[src/rtl/ahb_master_pkg.sv]
// ahb_master_pkg: AHB-Lite encodings, FSM state type and alignment helper shared by ahb_master.
// Also provides default `HDATA_BUS` / `HADDR_BUS` widths when the core defines have not set them.
// Encodings here are the ones the peripheral-bus slaves use.
`timescale 1ns/1ps
`ifndef HDATA_BUS
`define HDATA_BUS 32
`endif
`ifndef HADDR_BUS
`define HADDR_BUS 32
`endif

package ahb_master_pkg;

   localparam logic [1:0] HTRANS_IDLE   = 2'b00;
   localparam logic [1:0] HTRANS_NONSEQ = 2'b10;

   localparam logic [2:0] HBURST_SINGLE = 3'b000;

   localparam logic [2:0] HSIZE_BYTE    = 3'b000;
   localparam logic [2:0] HSIZE_HALF    = 3'b001;
   localparam logic [2:0] HSIZE_WORD    = 3'b010;

   localparam logic [1:0] HRESP_OKAY    = 2'b00;
   localparam logic [1:0] HRESP_ERROR   = 2'b01;

   // IDLE: no data phase outstanding; DATA: one data phase outstanding.
   typedef enum logic {
      ST_IDLE = 1'b0,
      ST_DATA = 1'b1
   } state_e;

   // Sizes above a word are unsupported and are treated as misaligned.
   function automatic logic is_misaligned(input logic [2:0] size, input logic [1:0] addr_lo);
      logic mis;
      mis = 1'b0;
      if (size > HSIZE_WORD) begin
         mis = 1'b1;
      end else if ((size == HSIZE_HALF) && addr_lo[0]) begin
         mis = 1'b1;
      end else if ((size == HSIZE_WORD) && (addr_lo != 2'b00)) begin
         mis = 1'b1;
      end
      return mis;
   endfunction

endpackage

[src/rtl/ahb_master.sv]
// ahb_master: core req/gnt/rvalid interface to single AHB-Lite transfers (SINGLE burst, NONSEQ/IDLE only).
// Latency: grant at edge N (combinational gnt_o), data phase cycle N+1, rvalid_o in N+2; +1 per wait state, +1 for ERROR.
// Backpressure: gnt_o withheld while a data phase is stalled or during ERROR; misaligned requests get an error response.
// Ports: hclk/hreset (sync, active-high); core side req_i, we_i, size_i, addr_i, wdata_i -> gnt_o,
//   rvalid_o, rdata_o, err_o; AHB side haddr_o, hwrite_o, hsize_o, htrans_o, hburst_o, hwdata_o
//   <- hready_i, hresp_i, hrdata_i.
// Build option: define AHB_MST_PIPELINE_EN to overlap the next address phase with the completing data phase.
`timescale 1ns/1ps
`ifndef HDATA_BUS
`define HDATA_BUS 32
`endif
`ifndef HADDR_BUS
`define HADDR_BUS 32
`endif

module ahb_master
   import ahb_master_pkg::*;
(
   input  logic                   hclk,
   input  logic                   hreset,
   // core side
   input  logic                   req_i,
   input  logic                   we_i,
   input  logic [2:0]             size_i,
   input  logic [`HADDR_BUS-1:0]  addr_i,
   input  logic [`HDATA_BUS-1:0]  wdata_i,
   output logic                   gnt_o,
   output logic                   rvalid_o,
   output logic [`HDATA_BUS-1:0]  rdata_o,
   output logic                   err_o,
   // AHB side
   output logic [`HADDR_BUS-1:0]  haddr_o,
   output logic                   hwrite_o,
   output logic [2:0]             hsize_o,
   output logic [1:0]             htrans_o,
   output logic [2:0]             hburst_o,
   output logic [`HDATA_BUS-1:0]  hwdata_o,
   input  logic                   hready_i,
   input  logic [1:0]             hresp_i,
   input  logic [`HDATA_BUS-1:0]  hrdata_i
);

   state_e                  state_q, state_d;
   logic                    write_q, write_d;       // data-phase direction
   logic                    mis_pend_q, mis_pend_d; // misaligned error waiting behind a completion
   logic [`HDATA_BUS-1:0]   hwdata_q, hwdata_d;
   logic                    rvalid_q, rvalid_d;
   logic                    err_q, err_d;
   logic [`HDATA_BUS-1:0]   rdata_q, rdata_d;

   logic                    misaligned;
   logic                    permits;
   logic                    issue;
   logic                    mis_gnt;
   logic                    complete;

   assign misaligned = is_misaligned(size_i, addr_i[1:0]);

`ifdef AHB_MST_PIPELINE_EN
   // A queued misaligned error owns the next response slot, so hold off grants until it drains.
   assign permits = !hreset && !mis_pend_q && ((state_q == ST_IDLE) || hready_i);
`else
   assign permits = !hreset && (state_q == ST_IDLE);
`endif

   // The hresp_i term keeps the bus IDLE through both cycles of an ERROR response.
   assign issue    = req_i && !misaligned && hready_i && (hresp_i == HRESP_OKAY) && permits;
   assign mis_gnt  = req_i && misaligned && permits;
   assign complete = (state_q == ST_DATA) && hready_i;

   always_comb begin
      state_d    = state_q;
      write_d    = write_q;
      hwdata_d   = hwdata_q;
      mis_pend_d = mis_pend_q;
      rvalid_d   = 1'b0;
      err_d      = 1'b0;
      rdata_d    = '0;

      if (state_q == ST_IDLE) begin
         if (issue) begin
            state_d = ST_DATA;
         end
      end else begin
         if (complete) begin
            state_d = issue ? ST_DATA : ST_IDLE;
         end
      end

      if (issue) begin
         write_d  = we_i;
         hwdata_d = wdata_i;
      end

      // Response slot: a completing data phase is older than any misaligned request granted
      // in the same cycle, so that error is deferred by one cycle.
      if (complete) begin
         rvalid_d = 1'b1;
         if (hresp_i == HRESP_ERROR) begin
            err_d = 1'b1;
         end else if (!write_q) begin
            rdata_d = hrdata_i;
         end
         if (mis_gnt) begin
            mis_pend_d = 1'b1;
         end
      end else if (mis_pend_q) begin
         rvalid_d   = 1'b1;
         err_d      = 1'b1;
         mis_pend_d = 1'b0;
      end else if (mis_gnt) begin
         rvalid_d = 1'b1;
         err_d    = 1'b1;
      end
   end

   always_ff @(posedge hclk) begin
      if (hreset) begin
         state_q    <= ST_IDLE;
         write_q    <= 1'b0;
         mis_pend_q <= 1'b0;
         hwdata_q   <= '0;
         rvalid_q   <= 1'b0;
         err_q      <= 1'b0;
         rdata_q    <= '0;
      end else begin
         state_q    <= state_d;
         write_q    <= write_d;
         mis_pend_q <= mis_pend_d;
         hwdata_q   <= hwdata_d;
         rvalid_q   <= rvalid_d;
         err_q      <= err_d;
         rdata_q    <= rdata_d;
      end
   end

   assign gnt_o    = issue || mis_gnt;
   assign htrans_o = issue ? HTRANS_NONSEQ : HTRANS_IDLE;
   assign haddr_o  = issue ? addr_i : '0;
   assign hwrite_o = issue ? we_i : 1'b0;
   assign hsize_o  = issue ? size_i : 3'b000;
   assign hburst_o = HBURST_SINGLE;
   assign hwdata_o = hwdata_q;
   assign rvalid_o = rvalid_q;
   assign err_o    = err_q;
   assign rdata_o  = rdata_q;

endmodule

[config.mk]
export PLATFORM = asap7
export DESIGN_NAME = ahb_master
export DESIGN_NICKNAME = d
export VERILOG_FILES = /design/src/rtl/ahb_master_pkg.sv /design/src/rtl/ahb_master.sv
export SDC_FILE = /design/constraint.sdc
export NUM_CORES = 1
export LEC_CHECK = 0
export BUFFER_PORTS_ARGS = -buffer_cell BUFx2_ASAP7_75t_R
export CAP_MARGIN = 10
export CORE_AREA = 2.5 2.5 12.9 13.1
export CORNER = TC
export DETAILED_ROUTE_END_ITERATION = 8
export DIE_AREA = 0 0 15.4 15.6
export PLACE_DENSITY = 0.75
export SLEW_MARGIN = 15
export SYNTH_ARGS = -nofsm -noshare
export SYNTH_HDL_FRONTEND = slang
export SYNTH_SLANG_ARGS = --single-unit
export TNS_END_PERCENT = 100
[constraint.sdc]
# times in ps, capacitances in fF
create_clock -name hclk -period 270 [get_ports hclk]
set_input_delay 54 -clock hclk [delete_from_list [all_inputs] [get_ports hclk]]
set_output_delay 54 -clock hclk [all_outputs]
set_load 3 [all_outputs]
== Word level (Yosys, flattened, before mapping) ==
Index checks and enable logic that the tools add are counted.

* Flip-flop bits (word level): 69
* Input port bits: 106
* Output and inout port bits: 108
* Logic and storage cells: 45

* $lt $le $gt $ge: 1
* Equal/unequal tests: 3
* Muxes and demuxes: 15
* Bitwise logic cells: 2
* Reductions and logical operators: 17

{| class="wikitable"
|+ Operators by type and width
! kind !! number
|-
| $mux W32 || 1
|-
| $mux W1 || 12
|-
| $logic_and A1 B1 Y1 || 10
|-
| $reduce_or A4 Y1 || 1
|-
| $eq A3 B1 Y1 const B || 1
|-
| $eq A3 B2 Y1 const B || 1
|-
| $gt A3 B2 Y1 const B || 1
|-
| $mux W3 || 1
|-
| $eq A2 B1 Y1 const B || 1
|-
| $logic_not A1 Y1 || 2
|-
| $logic_not A2 Y1 || 1
|-
| $mux W2 || 1
|-
| $not A1 Y1 || 2
|-
| $reduce_bool A2 Y1 || 1
|-
| $reduce_or A2 Y1 || 1
|-
| $logic_or A1 B1 Y1 || 1
|}

== Depth between registers and ports, before layout ==
Gate-level depths: netlist of the first run.

* Word-level depth: 13
* Gate-level depth with buffers: 6
* Gate-level depth less buffers: 4

== Least setup slack after synthesis of the first run ==
Ideal clock, no wire load.

* Path kind: flip-flop to output port
* Start point: reg state_q
* End point: out haddr_o[0]
* Arrival time: 238.6 ps
* Required time: 216.0 ps
* Setup slack: -22.6 ps
* Cell stages (with the launch flop): 7
* Buffers on the path: 2
* Cell sequence: DFFHQNx1 > NAND2x2 > OR5x1 > BUFx6f > NOR2x2 > BUFx2 > AND2x2

* Cells in the longest elaborated chain, start to end: 4

{| class="wikitable"
|+ Ends and longest elaborated chain
! item !! line !! source
|-
| start, declared || ahb_master.sv:43 || <nowiki>state_e state_q, state_d;</nowiki>
|-
| start signal, assigned || ahb_master.sv:127 || <nowiki>state_q <= state_d;</nowiki>
|-
| $not A1 Y1 || -- ||
|-
| $logic_and A1 B1 Y1 || ahb_master.sv:63 || <nowiki>assign permits = !hreset && (state_q == ST_IDLE);</nowiki>
|-
| $logic_and A1 B1 Y1 || ahb_master.sv:67 || <nowiki>assign issue = req_i && !misaligned && hready_i && (hresp_i == HRESP_OKAY) && permits;</nowiki>
|-
| $mux W32 || ahb_master.sv:139 || <nowiki>assign haddr_o = issue ? addr_i : '0;</nowiki>
|-
| end, declared || ahb_master.sv:32 || <nowiki>output logic [`HADDR_BUS-1:0] haddr_o,</nowiki>
|}

Every way passes these cells.

== Worst setup path in the final report of the first run ==
* Start point: reg state_q
* End point: out haddr_o[12]

The elaborated chain is that of the path after synthesis.

==> results of run 1 <==
synth_stat cells:
cell,n
AO21x1_ASAP7_75t_R,2
OR2x2_ASAP7_75t_R,1
NAND2x1_ASAP7_75t_R,1
OR5x1_ASAP7_75t_R,1
AND3x1_ASAP7_75t_R,1
OR3x1_ASAP7_75t_R,36
OA211x2_ASAP7_75t_R,34
BUFx3_ASAP7_75t_R,6
AND2x2_ASAP7_75t_R,68
DFFHQNx1_ASAP7_75t_R,69
OR4x2_ASAP7_75t_R,1
AO32x1_ASAP7_75t_R,1
OA21x2_ASAP7_75t_R,3
TIELOx1_ASAP7_75t_R,1
NOR2x2_ASAP7_75t_R,1
OAI21x1_ASAP7_75t_R,1
BUFx6f_ASAP7_75t_R,4
BUFx2_ASAP7_75t_R,17
NOR2x1_ASAP7_75t_R,4
INVx1_ASAP7_75t_R,72
NAND2x2_ASAP7_75t_R,1
power by group:
group	internal, mW	total [mW]	leakage, nW	switching (mW)
clock	0.113	0.222	2.36	0.109
combinational	0.0385	0.0643	66.0	0.0257
sequential	0.302	0.303	15.1	0.000466
total	0.453	0.589	83.4	0.135
final cells by class:
cell class / count / area, sq um / area share
Clock buffer: 13 / 1.62 / 0.0242
Clock inverter: 3 / 0.248 / 0.00371
Inverter: 72 / 3.16 / 0.0473
Multi-Input combinational cell: 156 / 15.4 / 0.231
Sequential cell: 69 / 20.1 / 0.301
Tap cell: 76 / 2.22 / 0.0331
Tie cell: 5 / 0.219 / 0.00327
Timing Repair Buffer: 264 / 23.9 / 0.357
state kept, by name, indices dropped and copies added, names as in the netlist:
| signal | cells |
|---|---|
| write_q | 1 |
| rvalid_o | 1 |
| err_o | 1 |
| rdata_o | 32 |
| state_q | 1 |
| hwdata_o | 32 |
| mis_pend_q | 1 |
layer usage:
layer | vias to the layer above | track usage | part of all wire
M7 | - | 0 | 0
M6 | 0 | 0 | 0
M5 | 6 | 0.0403 | 0.087
M4 | 104 | 0.0973 | 0.26
M3 | 334 | 0.103 | 0.34
M2 | 1780 | 0.114 | 0.31
M1 | 1496 | - | -
logic make-up (layout without fill, tap and decap cells):
logic type | count (synthesis) | in the layout
and+or+nand+nor | 115 | 115
buffers and inverters | 99 | 352
DFF | 69 | 69
AOI/OAI and AO/OA | 41 | 41
other | 1 | 5
through the flow:
step,util,total power [mW],hold WS [ps]
finish,0.632,0.589,6.32
global route,0.632,0.605,0.294
CTS,0.606,0.585,0.124
detailed placement,0.548,0.368,73.0
global placement,0.548,0.368,74.5
floorplan,-,0.336,61.0
worst max-delay path by stage:
stage                                          end                from  cells past startpoint  slack (ps)
after floorplan                        haddr_o[15]  state_q$_SDFF_PP0_                      6          -9
after global placement    hwdata_o[7]$_SDFFE_PP0P_            hready_i                      7         -23
after detailed placement  hwdata_o[8]$_SDFFE_PP0P_            hready_i                      7         -27
after CTS                              haddr_o[10]  state_q$_SDFF_PP0_                      6         -74
after global routing                   haddr_o[10]  state_q$_SDFF_PP0_                      6         -87
final                                  haddr_o[12]  state_q$_SDFF_PP0_                      6         -73
repair_timing:
action	CTS	global route
pin swaps	1	8
setup buffers	3	2
hold endpoints to repair	0	31
cloned	3	1
resized for setup	101	5
endpoints found under the setup margin	60	70
hold buffers	0	31
==> metrics.txt, run 1 <==
# TYPE chip_impl_metric gauge
chip_impl_info{name="run_status",value="finished, violations left"} 1
chip_impl_info{name="failed_checks",value="negative setup slack"} 1
chip_impl_metric{name="clock.fmax",unit="GHz"} 2.92
chip_impl_metric{name="period_share",unit=""} 1.27
chip_impl_metric{name="wire_per_inst",unit="um"} 2.24
chip_impl_metric{name="place_congestion",unit=""} 0.547
chip_impl_info{name="yosys.area.top_type",value="DFFHQNx1_ASAP7_75t_R"} 1
chip_impl_metric{name="worst_slew_margin_rel",unit=""} 0.752
chip_impl_metric{name="cts_htree_levels",unit=""} 3
chip_impl_metric{name="synth_cell_type_count",unit=""} 21
chip_impl_info{name="class_of_the_most_critical_hold_timing_path",value="in2reg"} 1
chip_impl_metric{name="m4WireLength",unit="um"} 382
chip_impl_metric{name="cts_buffers",unit=""} 9
chip_impl_metric{name="floorplan.die_area",unit="sq um"} 240
chip_impl_metric{name="fp.coreArea",unit="sq um"} 106
chip_impl_metric{name="hpwl",unit="um"} 1180
chip_impl_metric{name="wirelength_m2",unit="um"} 456
chip_impl_metric{name="stdcell_count",unit=""} 658
chip_impl_metric{name="area_of_the_mapped_netlist",unit="sq um"} 40.6
chip_impl_metric{name="postSynthRegisterBits",unit=""} 69
chip_impl_info{name="synth_area_leaders",value="DFFHQNx1_ASAP7_75t_R (50%), AND2x2_ASAP7_75t_R (15%), OA211x2_ASAP7_75t_R (9.8%)"} 1
chip_impl_metric{name="track_usage",unit=""} 0.0699
chip_impl_metric{name="synth.avg_cell_area",unit="sq um"} 0.125
chip_impl_metric{name="design.final.nets",unit=""} 683
chip_impl_metric{name="detail_route.iter0.violations",unit=""} 70
chip_impl_info{name="rr_endpoint",value="hwdata_o[2]$_SDFFE_PP0P_"} 1
chip_impl_metric{name="setup_viol",unit=""} 70
chip_impl_info{name="cp_cell_sequence",value="NAND2x2 -> OR5x1 -> NOR2x2 -> BUFx12f -> AND2x2 -> BUFx3"} 1
chip_impl_metric{name="area_delta_synth_final",unit="%"} 64.9
chip_impl_metric{name="grt_first_pass_wirelength",unit="um"} 2050
chip_impl_info{name="regToRegStartpoint",value="state_q$_SDFF_PP0_"} 1
chip_impl_info{name="cts_tree",value="done"} 1
chip_impl_metric{name="via_count_of_the_first_global_routing_pass",unit=""} 3535
chip_impl_info{name="critPathLaunchType",value="flip-flop"} 1
chip_impl_metric{name="floorplan.io_pins",unit=""} 214
chip_impl_metric{name="syn_inst",unit=""} 325
chip_impl_metric{name="dp_slack",unit="ps"} -27.3
chip_impl_metric{name="yosys.area_share.simple",unit=""} 0.252
chip_impl_metric{name="crit_fanout",unit=""} 22
chip_impl_metric{name="timing.clock.skew",unit="ps"} 5.25
chip_impl_metric{name="critical-path-max-stage-delay",unit="ps"} 68
chip_impl_metric{name="seq_area_frac_synth",unit=""} 0.496
chip_impl_metric{name="diodes",unit=""} 0
chip_impl_metric{name="io_buffer_count",unit=""} 208
chip_impl_metric{name="dr_wl_m3",unit="um"} 504
chip_impl_metric{name="adder_cell_share_of_the_synthesized_area",unit=""} 0
chip_impl_metric{name="power.density",unit="mW/mm^2"} 8800
chip_impl_metric{name="start_util",unit=""} 0.383
chip_impl_metric{name="drtPass1Iterations",unit=""} 3
chip_impl_metric{name="drc",unit=""} 0
chip_impl_metric{name="drv_slew",unit=""} 0
chip_impl_metric{name="final_period_minus_worst_setup_slack",unit="ps"} 343
chip_impl_metric{name="vdd_ir_drop_max",unit="mV"} 3.99
chip_impl_info{name="critical_path_class",value="reg2out"} 1
chip_impl_info{name="layout_commonest_cell",value="BUFx2_ASAP7_75t_R"} 1
chip_impl_metric{name="tns",unit="ps"} -2868
chip_impl_metric{name="synth-compound-area-share",unit=""} 0.115
chip_impl_metric{name="crit_required",unit="ps"} 216
chip_impl_info{name="cell_chosen_for_the_clock_root",value="BUFx2_ASAP7_75t_R"} 1
chip_impl_info{name="crit_path_end_kind",value="output pin"} 1
chip_impl_metric{name="postPlaceCellArea",unit="sq um"} 57.9
chip_impl_metric{name="timing.reg2reg.worst_path_depth",unit=""} 8
chip_impl_info{name="layout.cells.most_common_list",value="BUFx2_ASAP7_75t_R (212), INVx1_ASAP7_75t_R (71), DFFHQNx1_ASAP7_75t_R (69)"} 1
chip_impl_metric{name="clk_pin_slew_worst_paths",unit="ps"} 35
chip_impl_info{name="hold_path.startpoint",value="hrdata_i[17]"} 1
chip_impl_metric{name="die_height",unit="um"} 15.6
chip_impl_metric{name="routed_wl",unit="um"} 1470
chip_impl_metric{name="grt.overflow.total",unit=""} 0
chip_impl_metric{name="clk_path_buf_depth",unit=""} 2
chip_impl_metric{name="ant_nets",unit=""} 0
chip_impl_info{name="critical_path.slowest_cell",value="DFFHQNx1_ASAP7_75t_R"} 1
chip_impl_metric{name="design_area",unit="sq um"} 66.9
chip_impl_metric{name="p_leak",unit="nW"} 83.4
chip_impl_metric{name="placed_cells_incl_taps",unit=""} 602
chip_impl_info{name="rsz0062_at_grt",value="true"} 1
chip_impl_metric{name="path_buf_inv",unit=""} 2
chip_impl_metric{name="final_critical_path_setup_slack",unit="ps"} -72.9
chip_impl_metric{name="synth_xor_area_frac",unit=""} 0
chip_impl_info{name="main_combinational_cell_family_by_area_after_synthesis",value="simple AND/OR/NAND/NOR gates"} 1
chip_impl_metric{name="cts.sink_count",unit=""} 69
chip_impl_metric{name="report.final.hold_viol_count",unit=""} 0
chip_impl_metric{name="data_arrival_at_the_endpoint_of_the_critical_path",unit="ps"} 289
chip_impl_metric{name="post_drt_via_cell_ratio",unit=""} 5.65
chip_impl_metric{name="whs_path_depth",unit=""} 2
chip_impl_metric{name="ys.warnings.count",unit=""} 1
chip_impl_metric{name="regToRegSetupSlack",unit="ps"} -14
chip_impl_metric{name="die_x",unit="um"} 15.4
chip_impl_info{name="whs_endpoint",value="rdata_o[17]$_SDFF_PP0_"} 1
chip_impl_metric{name="worstMarginPinSlew",unit="ps"} 79.3
chip_impl_metric{name="synth_top_area_share",unit=""} 0.496
chip_impl_metric{name="row_count",unit=""} 38
chip_impl_metric{name="pin_count_of_the_biggest_net_entering_global_routing",unit=""} 35
chip_impl_metric{name="cap_viol_max_count",unit=""} 0
chip_impl_metric{name="fill_cells",unit=""} 515
chip_impl_metric{name="post_route_cells_drive_above_1_share",unit=""} 0.670
chip_impl_info{name="cp_top_family",value="simple AND/OR/NAND/NOR gates"} 1
chip_impl_metric{name="via_count",unit=""} 3720
chip_impl_metric{name="clk-insertion-delay-late",unit="ps"} 63
Note: power is estimated with default switching activity, not from simulation.
==> inputs of run 2 (changes only) <==
--- a/config.mk
+++ b/config.mk
@@ -6,12 +6,12 @@
 export NUM_CORES = 1
 export LEC_CHECK = 0
 export BUFFER_PORTS_ARGS = -buffer_cell BUFx2_ASAP7_75t_R
-export CAP_MARGIN = 10
+export CAP_MARGIN = 30
 export CORE_AREA = 2.5 2.5 12.9 13.1
 export CORNER = TC
 export DETAILED_ROUTE_END_ITERATION = 8
 export DIE_AREA = 0 0 15.4 15.6
-export PLACE_DENSITY = 0.75
+export PLACE_DENSITY_LB_ADDON = 0.05
 export SLEW_MARGIN = 15
 export SYNTH_ARGS = -nofsm -noshare
 export SYNTH_HDL_FRONTEND = slang
==> metrics.txt, run 2 (synthesized netlist as in run 1, its figures left out) <==
# TYPE chip_impl_metric gauge
chip_impl_metric{name="regToRegSetupSlack",unit="ps"} -32
chip_impl_info{name="rsz0062_at_grt",value="true"} 1
chip_impl_info{name="crit_path_end_kind",value="output pin"} 1
chip_impl_info{name="regToRegStartpoint",value="state_q$_SDFF_PP0_"} 1
chip_impl_metric{name="hpwl",unit="um"} 1130
chip_impl_metric{name="cts_htree_levels",unit=""} 3
chip_impl_metric{name="placed_cells_incl_taps",unit=""} 602
chip_impl_metric{name="setup_viol",unit=""} 70
chip_impl_metric{name="stdcell_count",unit=""} 660
chip_impl_metric{name="wire_per_inst",unit="um"} 2.13
chip_impl_metric{name="pin_count_of_the_biggest_net_entering_global_routing",unit=""} 34
chip_impl_metric{name="p_seq_frac",unit=""} 0.495
chip_impl_metric{name="fill_cells",unit=""} 583
chip_impl_metric{name="via_count",unit=""} 3593
chip_impl_metric{name="cts.sink_count",unit=""} 69
chip_impl_info{name="failed_checks",value="negative setup slack"} 1
chip_impl_metric{name="power.internal",unit="mW"} 0.473
chip_impl_info{name="layout_commonest_cell",value="BUFx2_ASAP7_75t_R"} 1
chip_impl_metric{name="timing.clock.skew",unit="ps"} 5.19
chip_impl_info{name="hold_path.startpoint",value="hrdata_i[0]"} 1
chip_impl_metric{name="post_drt_via_cell_ratio",unit=""} 5.44
chip_impl_metric{name="gate_power_share",unit=""} 0.104
chip_impl_metric{name="sw_power",unit="mW"} 0.138
chip_impl_metric{name="p_leak",unit="nW"} 82.9
chip_impl_metric{name="row_count",unit=""} 38
chip_impl_metric{name="start_util",unit=""} 0.383
chip_impl_metric{name="grt_first_pass_wirelength",unit="um"} 2040
chip_impl_metric{name="fp.coreArea",unit="sq um"} 106
chip_impl_metric{name="drv_slew",unit=""} 0
chip_impl_info{name="class_of_the_most_critical_hold_timing_path",value="in2reg"} 1
chip_impl_metric{name="diodes",unit=""} 0
chip_impl_metric{name="final_period_minus_worst_setup_slack",unit="ps"} 345
chip_impl_metric{name="crit_required",unit="ps"} 216
chip_impl_metric{name="floorplan.io_pins",unit=""} 214
chip_impl_info{name="critPathLaunchType",value="flip-flop"} 1
chip_impl_metric{name="place_congestion",unit=""} 0.534
chip_impl_metric{name="clk_path_buf_depth",unit=""} 2
chip_impl_metric{name="post-route-util",unit=""} 0.632
chip_impl_metric{name="ant_nets",unit=""} 0
chip_impl_metric{name="timing.reg2reg.worst_path_depth",unit=""} 9
chip_impl_metric{name="m4WireLength",unit="um"} 317
chip_impl_metric{name="cts_buffers",unit=""} 9
chip_impl_metric{name="die_height",unit="um"} 15.6
chip_impl_metric{name="via_count_of_the_first_global_routing_pass",unit=""} 3562
chip_impl_info{name="critical_path_class",value="reg2out"} 1
chip_impl_metric{name="cap_viol_max_count",unit=""} 0
chip_impl_info{name="cts_tree",value="done"} 1
chip_impl_metric{name="clk_pin_slew_worst_paths",unit="ps"} 37
chip_impl_metric{name="sw_frac_of_total",unit=""} 0.225
chip_impl_metric{name="floorplan.die_area",unit="sq um"} 240
chip_impl_info{name="whs_endpoint",value="rdata_o[0]$_SDFF_PP0_"} 1
chip_impl_metric{name="final_critical_path_setup_slack",unit="ps"} -75.0
chip_impl_metric{name="whs_path_depth",unit=""} 3
chip_impl_metric{name="worst_slew_margin_rel",unit=""} 0.717
chip_impl_metric{name="area_delta_synth_final",unit="%"} 64.9
chip_impl_metric{name="power.density",unit="mW/mm^2"} 9140
chip_impl_metric{name="io_buffer_count",unit=""} 208
chip_impl_metric{name="detail_route.iter0.violations",unit=""} 60
chip_impl_metric{name="report.final.hold_viol_count",unit=""} 0
chip_impl_metric{name="vdd_ir_drop_max",unit="mV"} 3.91
chip_impl_metric{name="critical-path-max-stage-delay",unit="ps"} 70
chip_impl_metric{name="dr_wl_m3",unit="um"} 489
chip_impl_metric{name="drtPass1Iterations",unit=""} 4
chip_impl_metric{name="clk-insertion-delay-late",unit="ps"} 63
chip_impl_metric{name="crit_fanout",unit=""} 23
chip_impl_metric{name="routed_wl",unit="um"} 1410
chip_impl_metric{name="track_usage",unit=""} 0.0690
chip_impl_metric{name="worstMarginPinSlew",unit="ps"} 90.5
chip_impl_info{name="cp_cell_sequence",value="NAND2x2 -> OR5x1 -> NOR2x2 -> BUFx12f -> AND2x2 -> BUFx3"} 1
chip_impl_metric{name="drc",unit=""} 0
chip_impl_metric{name="post_route_cells_drive_above_1_share",unit=""} 0.671
chip_impl_info{name="critical_path.slowest_cell",value="DFFHQNx1_ASAP7_75t_R"} 1
chip_impl_info{name="layout.cells.most_common_list",value="BUFx2_ASAP7_75t_R (213), INVx1_ASAP7_75t_R (71), DFFHQNx1_ASAP7_75t_R (69)"} 1
chip_impl_metric{name="grt.overflow.total",unit=""} 0
chip_impl_metric{name="data_arrival_at_the_endpoint_of_the_critical_path",unit="ps"} 291
chip_impl_info{name="cell_chosen_for_the_clock_root",value="BUFx2_ASAP7_75t_R"} 1
chip_impl_metric{name="die_x",unit="um"} 15.4
chip_impl_metric{name="design.final.nets",unit=""} 685
chip_impl_info{name="rr_endpoint",value="hwdata_o[30]$_SDFFE_PP0P_"} 1
chip_impl_info{name="run_status",value="finished, violations left"} 1
chip_impl_metric{name="period_share",unit=""} 1.28
chip_impl_metric{name="clock.fmax",unit="GHz"} 2.90
chip_impl_metric{name="wirelength_m2",unit="um"} 434
chip_impl_metric{name="clkPwrFrac",unit=""} 0.401
chip_impl_metric{name="tns",unit="ps"} -3347
==> run 2: changes by cell type in the layout (fill, tap and decap cells not counted), sizes merged <==
| cell | delta |
|---|---|
| BUF | +2 |
==> run 2: metal layers <==
layer / track usage / share of wire / up-vias
M1: - / - / 1500
M2: 0.111 / 0.31 / 1712
M3: 0.102 / 0.35 / 277
M4: 0.0869 / 0.23 / 104
M5: 0.0514 / 0.12 / 0
M6: 0 / 0 / 0
M7: 0 / 0 / -
==> run 2: worst max-delay path by stage <==
stage               cells after the start          startpoint                  endpoint  slack, ps
finish                                  6  state_q$_SDFF_PP0_                haddr_o[8]        -75
global route                            6  state_q$_SDFF_PP0_                haddr_o[8]        -90
CTS                                     6  state_q$_SDFF_PP0_                haddr_o[8]        -76
detailed placement                      7            hready_i  hwdata_o[7]$_SDFFE_PP0P_        -23
global placement                        7            hready_i  hwdata_o[1]$_SDFFE_PP0P_        -21
floorplan                               6  state_q$_SDFF_PP0_               haddr_o[15]         -9
==> run 2: layout make-up <==
cell class	instances	area (sq um)	share of cell area
Timing Repair Buffer	266	23.7	0.354
Sequential cell	69	20.1	0.301
Multi-Input combinational cell	156	15.4	0.231
Inverter	72	3.16	0.0473
Tap cell	76	2.22	0.0331
Clock buffer	13	1.85	0.0277
Clock inverter	3	0.219	0.00327
Tie cell	5	0.219	0.00327
==> run 2: stage by stage <==
step	worst slack [ps]	hold WS, ps	total power, mW	cell area, sq um
2_1_floorplan	-8.54	61.0	0.336	41.6
3_3_place_gp	-21.1	75.4	0.368	57.9
3_5_place_dp	-23.4	74.5	0.368	57.9
6_report	-75.0	20.7	0.611	66.9
5_1_grt	-90.1	10.5	0.629	66.9
4_1_cts	-76.3	0.0351	0.610	65.3
==> run 2: repair_timing <==
item,in CTS,in global routing
hold buffers,12,20
hold endpoints to repair,12,20
pin swaps,1,16
resized for setup,100,11
endpoints found under the setup margin,60,70
setup buffers,5,7
cloned,3,0
==> run 2: worst max-delay path: cells and delay by family (launching register included) <==
kind | cells | cell delay [ps]
buf+inv | 2 | 45
simple gates | 4 | 107
flops | 1 | 70
==> run 2: power groups by stage <==
stage	clock (mW)	sequential, mW	combinational (mW)
2_1_floorplan	0	0.316	0.0196
3_3_place_gp	0	0.316	0.0512
5_1_grt	0.259	0.302	0.0669
3_5_place_dp	0	0.316	0.0517
6_report	0.245	0.302	0.0637
4_1_cts	0.248	0.302	0.0588
==> inputs of run 3 (changes only) <==
--- a/config.mk
+++ b/config.mk
@@ -7,10 +7,10 @@
 export LEC_CHECK = 0
 export BUFFER_PORTS_ARGS = -buffer_cell BUFx2_ASAP7_75t_R
 export CAP_MARGIN = 30
-export CORE_AREA = 2.5 2.5 12.9 13.1
+export CORE_AREA = 2.5 2.5 12.3 12.5
 export CORNER = TC
 export DETAILED_ROUTE_END_ITERATION = 8
-export DIE_AREA = 0 0 15.4 15.6
+export DIE_AREA = 0 0 14.8 15
 export PLACE_DENSITY_LB_ADDON = 0.05
 export SLEW_MARGIN = 15
 export SYNTH_ARGS = -nofsm -noshare
==> constraint.sdc (replaced) <==
# times in ps, capacitances in fF
create_clock -name hclk -period 390 [get_ports hclk]
set_input_delay 78 -clock hclk [delete_from_list [all_inputs] [get_ports hclk]]
set_output_delay 78 -clock hclk [all_outputs]
set_load 3 [all_outputs]
==> metrics.txt, run 3 (synthesized netlist as in run 1, its figures left out) <==
# TYPE chip_impl_metric gauge
chip_impl_metric{name="period_share",unit=""} 0.963
chip_impl_info{name="layout_commonest_cell",value="BUFx2_ASAP7_75t_R"} 1
chip_impl_metric{name="multi_input_area",unit="sq um"} 14.9
chip_impl_metric{name="io_buffer_count",unit=""} 208
chip_impl_metric{name="cts.sink_count",unit=""} 69
chip_impl_metric{name="detail_route.iter0.violations",unit=""} 63
chip_impl_metric{name="die_height",unit="um"} 15
chip_impl_info{name="cell_chosen_for_the_clock_root",value="BUFx2_ASAP7_75t_R"} 1
chip_impl_metric{name="timing.clock.skew",unit="ps"} 4.14
chip_impl_metric{name="pin_count_of_the_biggest_net_entering_global_routing",unit=""} 35
chip_impl_info{name="layout.cells.most_common_list",value="BUFx2_ASAP7_75t_R (219), INVx1_ASAP7_75t_R (72), AND2x2_ASAP7_75t_R (68), DFFHQNx1_ASAP7_75t_R (68), OR3x1_ASAP7_75t_R (36)"} 1
chip_impl_metric{name="place_congestion",unit=""} 0.550
chip_impl_metric{name="power.density",unit="mW/mm^2"} 6140
chip_impl_info{name="crit_path_end_kind",value="output pin"} 1
chip_impl_info{name="cts_tree",value="done"} 1
chip_impl_metric{name="ant_nets",unit=""} 0
chip_impl_metric{name="m4WireLength",unit="um"} 277
chip_impl_metric{name="worst_slew_margin_rel",unit=""} 0.706
chip_impl_metric{name="cts_htree_levels",unit=""} 3
chip_impl_metric{name="post_route_cells_drive_above_1_share",unit=""} 0.640
chip_impl_metric{name="diodes",unit=""} 0
chip_impl_metric{name="setup_viol",unit=""} 0
chip_impl_metric{name="track_usage",unit=""} 0.0709
chip_impl_metric{name="design.final.nets",unit=""} 637
chip_impl_info{name="hold_path.startpoint",value="hrdata_i[14]"} 1
chip_impl_metric{name="final_period_minus_worst_setup_slack",unit="ps"} 376
chip_impl_metric{name="timing.reg2reg.worst_path_depth",unit=""} 6
chip_impl_metric{name="report.final.hold_viol_count",unit=""} 0
chip_impl_metric{name="postPlaceCellArea",unit="sq um"} 56.5
chip_impl_metric{name="wire_per_inst",unit="um"} 2.18
chip_impl_info{name="critPathLaunchType",value="flip-flop"} 1
chip_impl_info{name="regToRegStartpoint",value="state_q$_SDFF_PP0_"} 1
chip_impl_metric{name="crit_fanout",unit=""} 8
chip_impl_metric{name="p_leak",unit="nW"} 62.6
chip_impl_metric{name="via_count_of_the_first_global_routing_pass",unit=""} 3443
chip_impl_metric{name="vdd_ir_drop_max",unit="mV"} 1.94
chip_impl_metric{name="dr_wl_m3",unit="um"} 456
chip_impl_metric{name="die_x",unit="um"} 14.8
chip_impl_info{name="run_status",value="complete, no violations"} 1
chip_impl_metric{name="fp.coreArea",unit="sq um"} 94.5
chip_impl_metric{name="design_area",unit="sq um"} 58.0
chip_impl_metric{name="cap_viol_max_count",unit=""} 0
chip_impl_metric{name="cts_buffers",unit=""} 9
chip_impl_info{name="rsz0062_at_grt",value="false"} 1
chip_impl_metric{name="clk_path_buf_depth",unit=""} 2
chip_impl_metric{name="clk-insertion-delay-late",unit="ps"} 61
chip_impl_metric{name="data_arrival_at_the_endpoint_of_the_critical_path",unit="ps"} 298
chip_impl_metric{name="start_util",unit=""} 0.429
chip_impl_metric{name="clk_pin_slew_worst_paths",unit="ps"} 32
chip_impl_metric{name="routed_wl",unit="um"} 1320
chip_impl_metric{name="drc",unit=""} 0
chip_impl_metric{name="hpwl",unit="um"} 1110
chip_impl_metric{name="tns",unit="ps"} 0
chip_impl_metric{name="crit_required",unit="ps"} 312
chip_impl_info{name="rr_endpoint",value="hwdata_o[3]$_SDFFE_PP0P_"} 1
chip_impl_metric{name="worstMarginPinSlew",unit="ps"} 94.2
chip_impl_metric{name="drtPass1Iterations",unit=""} 4
chip_impl_metric{name="whs_path_depth",unit=""} 2
chip_impl_metric{name="post_drt_via_cell_ratio",unit=""} 5.68
chip_impl_metric{name="floorplan.io_pins",unit=""} 214
chip_impl_metric{name="grt.overflow.total",unit=""} 0
chip_impl_metric{name="grt_first_pass_wirelength",unit="um"} 1900
chip_impl_metric{name="final-seq-area",unit="sq um"} 20.1
chip_impl_metric{name="fill_cells",unit=""} 593
chip_impl_metric{name="clock.fmax",unit="GHz"} 2.66
chip_impl_info{name="critical_path_class",value="reg2out"} 1
chip_impl_metric{name="floorplan.die_area",unit="sq um"} 222
chip_impl_info{name="class_of_the_most_critical_hold_timing_path",value="in2reg"} 1
chip_impl_metric{name="area_delta_synth_final",unit="%"} 42.9
chip_impl_metric{name="drv_slew",unit=""} 0
chip_impl_metric{name="via_count",unit=""} 3440
chip_impl_info{name="whs_endpoint",value="rdata_o[14]$_SDFF_PP0_"} 1
chip_impl_metric{name="wirelength_m2",unit="um"} 363
chip_impl_metric{name="regToRegSetupSlack",unit="ps"} 106
chip_impl_metric{name="row_count",unit=""} 36
run 3: changes by cell type in the layout (fill, tap and decap cells not counted), sizes merged:
| cell | delta |
|---|---|
| BUF | -48 |
| INV | -2 |
run 3: critical path, stage by stage, from the launching register on:
cell                  delay, ps
DFFHQNx2_ASAP7_75t_R         68
NAND2x2_ASAP7_75t_R          12
OR5x1_ASAP7_75t_R            56
NOR2x2_ASAP7_75t_R           25
BUFx3_ASAP7_75t_R            29
AND2x2_ASAP7_75t_R           22
BUFx2_ASAP7_75t_R            23
run 3: worst max path at each step:
stage	start	to	cells after the start
after detailed placement	hready_i	haddr_o[5]	7
after global routing	state_q$_SDFF_PP0_	haddr_o[5]	6
after floorplan	hready_i	haddr_o[0]	6
after CTS	state_q$_SDFF_PP0_	haddr_o[5]	6
final	state_q$_SDFF_PP0_	haddr_o[5]	6
after global placement	hready_i	haddr_o[5]	7
run 3: per-stage QoR:
step / std cells / utilization / setup WS, ps / total power, mW / hold slack (ps)
floorplan: 329 / - / 70.5 / 0.232 / 74.1
global placement: 590 / 0.598 / 25.3 / 0.252 / 75.4
detailed placement: 590 / 0.598 / 23.6 / 0.253 / 75.5
CTS: 606 / 0.614 / 4.47 / 0.359 / 26.8
global route: 606 / 0.614 / 0.608 / 0.367 / 22.1
finish: 606 / 0.614 / 14.4 / 0.356 / 29.9
run 3: power breakdown:
group,switching (mW),internal (mW)
registers,0.000318,0.209
logic,0.0147,0.0189
clock network,0.0682,0.0444
run 3: repair_timing:
action                     4_1_cts  5_1_grt
setup endpoints to repair       25       23
setup buffers                    2        0
pin swaps                        1        1
hold buffers                     0        0
resized for setup                5        0
run 3: metal layers:
metal | GRT usage | vias up
M2 | 0.107 | 1593
M1 | - | 1402
M4 | 0.0783 | 147
M3 | 0.102 | 294
M6 | 0 | 2
M7 | 0 | -
M5 | 0.0760 | 2
run 3: final cells by class:
class                      count  area share
clock buffer                  13      0.0194
tie                            5     0.00377
clock inverter                 1     0.00126
sequential                    69       0.347
inverter                      72      0.0543
multi-input combinational    156       0.257
timing repair buffer         218       0.281
tap                           72      0.0362
